## src/rtl/cmp_scheduler.sv

```systemverilog
// ---------------------------------------------------------------------------
// cmp_scheduler
//   Shares one external combinational comparator core, (a+b) vs (c+d), among
//   NREQ requesters. The requester is picked by round-robin in IDLE, its
//   operands are evaluated in EVAL, and the result is held in OUT until the
//   consumer accepts it. Each requester has a saturating 8-bit count of the
//   results it has had accepted with res_bit=1.
//
// Ports
//   clk, rst           : clock, synchronous active-high reset
//   req_valid/ready    : per-requester job handshake (ready is a one-hot grant)
//   req_ops            : per-requester {d,c,b,a}, W bits each
//   core_a..core_d     : registered operands driven to the comparator core
//   core_out           : comparator decision, captured in EVAL
//   res_valid/ready    : result handshake; res_bit = decision, res_tag = owner
//   cnt_clr            : synchronous clear of all hit counters
//   hit_cnt            : per-requester hit counters, 8 bits each
//   busy               : high whenever the FSM is not in IDLE
// ---------------------------------------------------------------------------
module cmp_scheduler #(
   parameter int NREQ = 4,
   parameter int W    = 3
) (
   input  logic                  clk,
   input  logic                  rst,
   input  logic [NREQ-1:0]       req_valid,
   input  logic [NREQ*4*W-1:0]   req_ops,
   output logic [NREQ-1:0]       req_ready,
   output logic [W-1:0]          core_a,
   output logic [W-1:0]          core_b,
   output logic [W-1:0]          core_c,
   output logic [W-1:0]          core_d,
   input  logic                  core_out,
   output logic                  res_valid,
   input  logic                  res_ready,
   output logic                  res_bit,
   output logic [1:0]            res_tag,
   input  logic                  cnt_clr,
   output logic [NREQ*8-1:0]     hit_cnt,
   output logic                  busy
);

   localparam logic [1:0] IDLE = 2'd0;
   localparam logic [1:0] EVAL = 2'd1;
   localparam logic [1:0] OUT  = 2'd2;

   logic [1:0]            state;
   logic [1:0]            last_grant;
   logic [1:0]            gnt_idx;
   logic [1:0]            cand;
   logic                  gnt_any;
   logic                  grant;
   logic [4*W-1:0]        sel_ops;
   logic [NREQ-1:0][7:0]  cnt;

   // Round-robin: scan last_grant+1 .. last_grant+NREQ; the 2-bit index wraps
   // modulo 4, which matches NREQ in this revision.
   always_comb begin
      gnt_any = 1'b0;
      gnt_idx = last_grant;
      cand    = last_grant;
      for (int k = 1; k <= NREQ; k++) begin
         cand = last_grant + 2'(k);
         if (!gnt_any && req_valid[cand]) begin
            gnt_any = 1'b1;
            gnt_idx = cand;
         end
      end
   end

   always_comb begin
      sel_ops = '0;
      for (int i = 0; i < NREQ; i++)
         if (gnt_idx == 2'(i)) sel_ops = req_ops[i*4*W +: 4*W];
   end

   // Grant only from IDLE and never while reset is asserted.
   assign grant     = (state == IDLE) && gnt_any && !rst;
   assign req_ready = grant ? ({{(NREQ-1){1'b0}}, 1'b1} << gnt_idx) : '0;
   assign res_valid = (state == OUT);
   assign busy      = (state != IDLE);
   assign hit_cnt   = cnt;

   always_ff @(posedge clk) begin
      if (rst) begin
         state      <= IDLE;
         last_grant <= 2'(NREQ-1);
         core_a     <= '0;
         core_b     <= '0;
         core_c     <= '0;
         core_d     <= '0;
         res_bit    <= 1'b0;
         res_tag    <= 2'd0;
      end else begin
         case (state)
            IDLE: if (grant) begin
               last_grant <= gnt_idx;
               res_tag    <= gnt_idx;
               core_a     <= sel_ops[0*W +: W];
               core_b     <= sel_ops[1*W +: W];
               core_c     <= sel_ops[2*W +: W];
               core_d     <= sel_ops[3*W +: W];
               state      <= EVAL;
            end
            EVAL: begin
               res_bit <= core_out;
               state   <= OUT;
            end
            OUT: if (res_ready) state <= IDLE;
            default: state <= IDLE;
         endcase
      end
   end

   // Clear beats a same-cycle increment; counters stop at 255.
   always_ff @(posedge clk) begin
      if (rst || cnt_clr)
         cnt <= '0;
      else if (res_valid && res_ready && res_bit && cnt[res_tag] != 8'hFF)
         cnt[res_tag] <= cnt[res_tag] + 8'd1;
   end

endmodule

```

## config.mk

```make
export PLATFORM = asap7
export DESIGN_NAME = cmp_scheduler
export DESIGN_NICKNAME = d
export VERILOG_FILES = /design/src/rtl/cmp_scheduler.sv
export SDC_FILE = /design/constraint.sdc
export NUM_CORES = 1
export LEC_CHECK = 0
export BUFFER_PORTS_ARGS = -buffer_cell BUFx4_ASAP7_75t_R
export CAP_MARGIN = 20
export CORE_ASPECT_RATIO = 0.5
export CORE_MARGIN = 2
export CORE_UTILIZATION = 42
export CORNER = BC
export CTS_CLUSTER_SIZE = 40
export DETAILED_ROUTE_END_ITERATION = 8
export GPL_ROUTABILITY_DRIVEN = 0
export PLACE_DENSITY = 0.64
export SLEW_MARGIN = 20
export SYNTH_ARGS = -nofsm -noshare
export SYNTH_HDL_FRONTEND = slang
export SYNTH_SLANG_ARGS = --single-unit
```

## constraint.sdc

```tcl
# times in ps, capacitances in fF
create_clock -name clk -period 250 [get_ports clk]
set_input_delay 25 -clock clk [delete_from_list [all_inputs] [get_ports clk]]
set_output_delay 25 -clock clk [all_outputs]
set_load 5 [all_outputs]
```

==> results of run 1 <==
## worst register-to-register path, stage delays in order (launching register included)
cell and delay [ps]:
DFFHQNx1 48, BUFx6f 25, NAND2x1 15, OA211x2 22, OA222x2 27, AND4x1 28, BUFx6f 23, NOR2x2 27
OAI22x1 18
## flip-flops by register name (all words and copies together) (netlist names)
name / flops
state: 2
res_bit: 1
core_a: 3
core_b: 3
core_c: 3
last_grant: 2
res_tag: 2
hit_cnt: 32
core_d: 3
## power groups by stage
| stage | Combinational, mW | Clock [mW] | Sequential, mW |
|---|---|---|---|
| after CTS | 0.388 | 0.223 | 0.349 |
| after global placement | 0.378 | 0 | 0.361 |
| after global routing | 0.408 | 0.231 | 0.350 |
| final | 0.393 | 0.222 | 0.349 |
| after detailed placement | 0.382 | 0 | 0.362 |
| after floorplan | 0.297 | 0 | 0.360 |
## Yosys cell counts (all sizes together)
| master | count | share of area (%) |
|---|---|---|
| INV | 55 | 5.2 |
| DFFHQN | 51 | 32 |
| AND3 | 39 | 7.3 |
| OR3 | 39 | 7.5 |
| AO21 | 35 | 6.6 |
| OA211 | 32 | 8.0 |
| BUF | 29 | 6.2 |
| NAND2 | 21 | 4.1 |
| OA21 | 20 | 4.4 |
| OAI22 | 13 | 4.1 |
| AO221 | 12 | 3.8 |
| NOR2 | 12 | 2.8 |
| OR2 | 9 | 1.7 |
| XNOR2 | 5 | 1.7 |
| AND4 | 4 | 0.88 |
| AOI211 | 4 | 1.5 |
| AOI21 | 2 | 0.50 |
| OA222 | 2 | 0.75 |
| OR4 | 2 | 0.44 |
| AND2 | 1 | 0.19 |
| XOR2 | 1 | 0.35 |
## stage by stage
stage | worst slack [ps] | setup TNS [ps]
after floorplan | 13.1 | 0
after global placement | 6.49 | 0
after detailed placement | 5.36 | 0
after CTS | 1.53 | 0
after global routing | -0.714 | -0.714
final | 4.88 | 0
## worst max path at each step
stage and to:
4_1_cts req_ready[2], 6_report req_ready[2], 2_1_floorplan hit_cnt[16], 5_1_grt req_ready[2]
3_5_place_dp hit_cnt[9], 3_3_place_gp hit_cnt[8]
## kinds of logic after synthesis
| kind of cell | Yosys count |
|---|---|
| AND/OR/NAND/NOR | 127 |
| AO/OA/AOI/OAI | 120 |
| buffers and inverters | 84 |
| flip-flops | 51 |
| XOR/XNOR | 6 |
## layer usage
metal	up-vias	global-route usage, %	wire [um]
M7	-	0	0
M5	0	2.53	61
M3	259	12.4	539
M1	1576	-	-
M2	2062	14.5	495
M4	66	5.64	216
M6	0	0	0
## final cells by class
cell class / instances / share of cell area, %
multi-input cells: 253 / 44.5
flip-flops and latches: 51 / 25.1
repair buffers: 126 / 21.8
inverters: 55 / 4.09
well taps: 52 / 2.56
clock buffers: 8 / 1.99
## what timing repair did
item,in CTS,in global routing
pin swaps,0,3
setup buffers,2,1
cloned,0,1
endpoints found under the setup margin,4,5
gates resized for setup,4,0
==> out/results.tsv, run 1 <==
stage	metric	value	unit
global_route	first-pass GRT wire length	2.00	mm
sta	fmax	4080	MHz
setup_path	reg2reg end	hit_cnt[30]	
setup_path	worst path arrival time	220	ps
final_layout	fin util	57.0	%
routing	DRT Pass-1 Iters	4	
clocking	Sink Count	51	
sta	Hold Vio Cnt, Final	0	
power	Worst VDD drop	4950	uV
setup_path	Critical Path Source	last_grant[0]	
global_route	vias in the first global route	3814	
power	Net Sw Frac	32.0	%
clocking	CTS H-tree lvls	2	
final_layout	Area growth, synth to finish	27.5	%
clocking	Max clock buf depth	2	
setup_path	Worst EP required	225	ps
routing	final WL	1.31	mm
sta	Max Slew Vio Count	0	
clocking	Reg clk slew, reported paths	22	ps
min_path	worst hold path endpoint	state[1]	
setup_path	critical path type	reg2out	
power	cell internal pwr	0.656	mW
sta	worst-margin pin slew	74.2	ps
floorplanning	Initial Util	44.7	%
final_layout	n_diodes	0	
logic_synthesis	Syn Area/Cell	0.120	um^2
power	P_leak	40.2	nW
logic_synthesis	adder-cell share of the synthesized area	0	%
power	power share of the sequential group	36.2	%
final_layout	area of the multi-input gates	26.3	um^2
routing	remaining antenna violation count	0	
setup_path	Reg2Reg Launch Point	res_tag[1]	
logic_synthesis	Seq/Total Area, Yosys	32.0	%
logic_synthesis	Compound-Gate Fraction of Synth Area	29.7	%
setup_path	WP buf/inv	2	
routing	Remaining DRCs	0	
power	part of the power in the clock network	23.0	%
logic_synthesis	Yosys Warn Count	1	
logic_synthesis	largest family of logic cells by synthesized area	compound AO/OA/AOI/OAI gates	
routing	initial DRC count	167	
logic_synthesis	XOR/XNOR Fraction of Synth Area	2.07	%
logic_synthesis	number of distinct library cells after synthesis	30	
final_layout	nets	549	
sta	period utilization	98.0	%
final_layout	design area	59.2	um^2
placement	cell area after placement	57.5	um^2
final_layout	leading cell type in the layout, fill and taps excluded	BUFx4	
routing	via/cell ratio	7.27	
routing	WL/cell	2.41	um
setup_path	worst-path fanout max	15	
setup_path	Worst path slowest cell	DFFHQNx1	
clocking	later-pin clock latency in the skew report	45	ps
setup_path	CP endpoint kind	primary output	
power	Psw	0.308	mW
setup_path	crit-path cells	AND2x2 -> OR3x1 -> NAND2x1 -> BUFx6f -> AND4x1 -> BUFx4	
sta	Final setup viols	0	
sta	clk_skew	3.89	ps
clocking	CTS tree	done	
global_route	largest net degree at the start of global routing	30	
logic_synthesis	syn_nets	445	
logic_synthesis	Simple-Gate Fraction of Synth Area	24.9	%
setup_path	CP startpoint kind	register	
final_layout	Reg area	14.9	um^2
setup_path	CP Depth	6	
global_route	Total Routing Usage GR	7.12	%
logic_synthesis	Post-Syn Area	46.5	um^2
placement	PortBufs	109	
final_layout	proportion of layout cells with a drive suffix above 1	43.8	%
final_layout	Layout fillers	571	
clocking	hold_buf cts	0	
final_layout	Finished Layout Cells	545	
power	pwr dens	16300	nW/um^2
logic_synthesis	Gate Count Post-Synth	388	
routing	via total after detailed routing	3963	
global_route	GRT overflow	0	
min_path	Worst Hold Class	in2reg	
power	Pwr Total	0.964	mW
sta	Min Clock Period, post-route	245	ps
clocking	Root Buffer	BUFx4	
power	part of the power in combinational logic	40.8	%
floorplanning	die area	216	um^2
setup_path	crit-path max cell delay	49	ps
logic_synthesis	post-synthesis register bit count	51	
floorplanning	IO Count	110	
floorplanning	Die X	18.9	um
sta	Slew HR	76.8	%
outcome	status	finished, final reports clean	
final_layout	most frequent cells in the layout	BUFx4 (114), INVx1 (54), DFFHQNx1 (51)	
run	Max Cap Viol	0	
placement	dpl cells	533	
floorplanning	Site Rows	26	
min_path	WHS Path Cells	2	
floorplanning	core area	104	um^2
floorplanning	Die Ht	11.4	um
setup_path	FF-to-FF setup slack	5	ps
sta	worst hold slack	1.79	ps
placement	detailed placement HPWL	1.07	mm
setup_path	cells on worst reg2reg path	8	
min_path	Worst Min Path Start	rst	
sta	RSZ-0062 raised after global routing	true	
setup_path	Worst path top cell family by delay	simple AND/OR/NAND/NOR gates	
clocking	CTS Buf Count	5	
Note: power is estimated with default switching activity, not from simulation.
==> inputs of run 2 (changes only) <==
Clock period 250 ps to 298 ps, I/O delays scaled along.
==> out/results.tsv, run 2 (synthesis results as in run 1) <==
stage	metric	value	unit
outcome	status	finished, final reports clean	
final_layout	max reg flops	32	
final_layout	area of the multi-input gates	26.4	um^2
routing	via total after detailed routing	3880	
final_layout	most frequent cells in the layout	BUFx4 (114), INVx1 (54), DFFHQNx1 (51)	
setup_path	worst path arrival time	253	ps
sta	RSZ-0062 raised after global routing	false	
final_layout	n_diodes	0	
final_layout	Reg area	14.9	um^2
clocking	CTS Buf Count	5	
sta	Final setup viols	0	
clocking	Reg clk slew, reported paths	20	ps
sta	period utilization	94.8	%
clocking	CTS H-tree lvls	2	
sta	Hold Vio Cnt, Final	0	
setup_path	CP startpoint kind	register	
sta	worst-margin pin slew	117	ps
floorplanning	Die Ht	11.4	um
setup_path	Worst EP required	268	ps
power	Psw	0.249	mW
power	power share of the sequential group	39.9	%
sta	Slew HR	63.5	%
floorplanning	Die X	18.9	um
global_route	first-pass GRT wire length	1.99	mm
setup_path	critical path type	reg2out	
clocking	CTS resizes	1	
routing	Remaining DRCs	0	
floorplanning	IO Count	110	
sta	Min Clock Period, post-route	282	ps
final_layout	Area growth, synth to finish	24.1	%
power	part of the power in the clock network	16.7	%
power	Worst VDD drop	2870	uV
routing	final WL	1.28	mm
final_layout	leading cell type in the layout, fill and taps excluded	BUFx4	
global_route	GRT overflow	0	
routing	via/cell ratio	7.28	
clocking	Sink Count	51	
power	part of the power in combinational logic	43.4	%
clocking	Root Buffer	BUFx4	
run	Max Cap Viol	0	
setup_path	cells on worst reg2reg path	8	
min_path	Worst Hold Class	in2reg	
global_route	Total Routing Usage GR	6.97	%
global_route	largest net degree at the start of global routing	36	
power	cell internal pwr	0.485	mW
floorplanning	core area	104	um^2
clocking	hold_buf cts	0	
power	Pwr Total	0.734	mW
routing	initial DRC count	114	
setup_path	worst-path fanout max	24	
routing	DRT Pass-1 Iters	4	
floorplanning	Initial Util	44.7	%
final_layout	proportion of layout cells with a drive suffix above 1	42.6	%
final_layout	fin util	55.5	%
final_layout	Layout fillers	533	
power	pwr dens	12700	nW/um^2
min_path	WHS Path Cells	3	
sta	clk_skew	3.72	ps
clocking	later-pin clock latency in the skew report	44	ps
sta	Total Neg Setup Slack	0	ps
clocking	CTS tree	done	
setup_path	CP endpoint kind	primary output	
placement	detailed placement HPWL	1.04	mm
power	P_leak	38.6	nW
routing	remaining antenna violation count	0	
clocking	Max clock buf depth	2	
clocking	postcts setup bufs	0	
floorplanning	die area	216	um^2
floorplanning	Site Rows	26	
power	Net Sw Frac	34.0	%
sta	Max Slew Vio Count	0	
routing	WL/cell	2.40	um
final_layout	nets	539	
placement	PortBufs	109	
sta	fmax	3540	MHz
global_route	vias in the first global route	3725	
run 2: cell types whose count changed in the layout (fill, tap and decap cells not counted), sizes merged:
cell | before | now
BUF | 134 | 122
run 2: final timing paths:
check	startpoint	endpoint	slack [ps]
max	last_grant[0]	req_ready[2]	16
min	res_ready	state[1]	9
max reg2reg	res_tag[1]	hit_cnt[8]	20
min reg2reg	hit_cnt[31]	hit_cnt[31]	44
run 2: cell type report:
type / instances / area share, %
multi-input cells: 253 / 45.8
flip-flops and latches: 51 / 25.8
inverters: 55 / 4.20
well taps: 52 / 2.63
clock buffers: 6 / 1.01
repair buffers: 116 / 20.6
run 2: worst max-delay path, stage by stage (launching register included):
cell and delay, ps:
DFFHQNx1 49, AND2x2 23, OR3x1 24, NAND2x1 52, AND4x1 32, BUFx4 23
run 2: metrics by stage:
step	hold slack (ps)	instance area [um^2]	setup WS, ps	std cells
3_3_place_gp	44.0	56.9	28.7	527
5_1_grt	7.05	57.6	6.99	533
6_report	8.57	57.6	15.6	533
4_1_cts	6.97	57.6	9.94	533
2_1_floorplan	36.2	46.5	61.1	388
3_5_place_dp	43.8	56.9	25.0	527
run 2: metal layers:
| metal | vias to the layer above | global-route usage (%) | routed length, um |
|---|---|---|---|
| M7 | - | 0 | 0 |
| M3 | 272 | 12.0 | 525 |
| M6 | 0 | 0 | 0 |
| M1 | 1554 | - | - |
| M2 | 1997 | 15.1 | 502 |
| M5 | 0 | 2.23 | 58 |
| M4 | 57 | 5.00 | 193 |
run 2: power groups by stage:
stage | Sequential [mW] | Combinational [mW] | Clock, mW
after floorplan | 0.302 | 0.249 | 0
after global placement | 0.303 | 0.314 | 0
after detailed placement | 0.303 | 0.317 | 0
after CTS | 0.292 | 0.318 | 0.126
after global routing | 0.293 | 0.331 | 0.133
final | 0.293 | 0.318 | 0.123
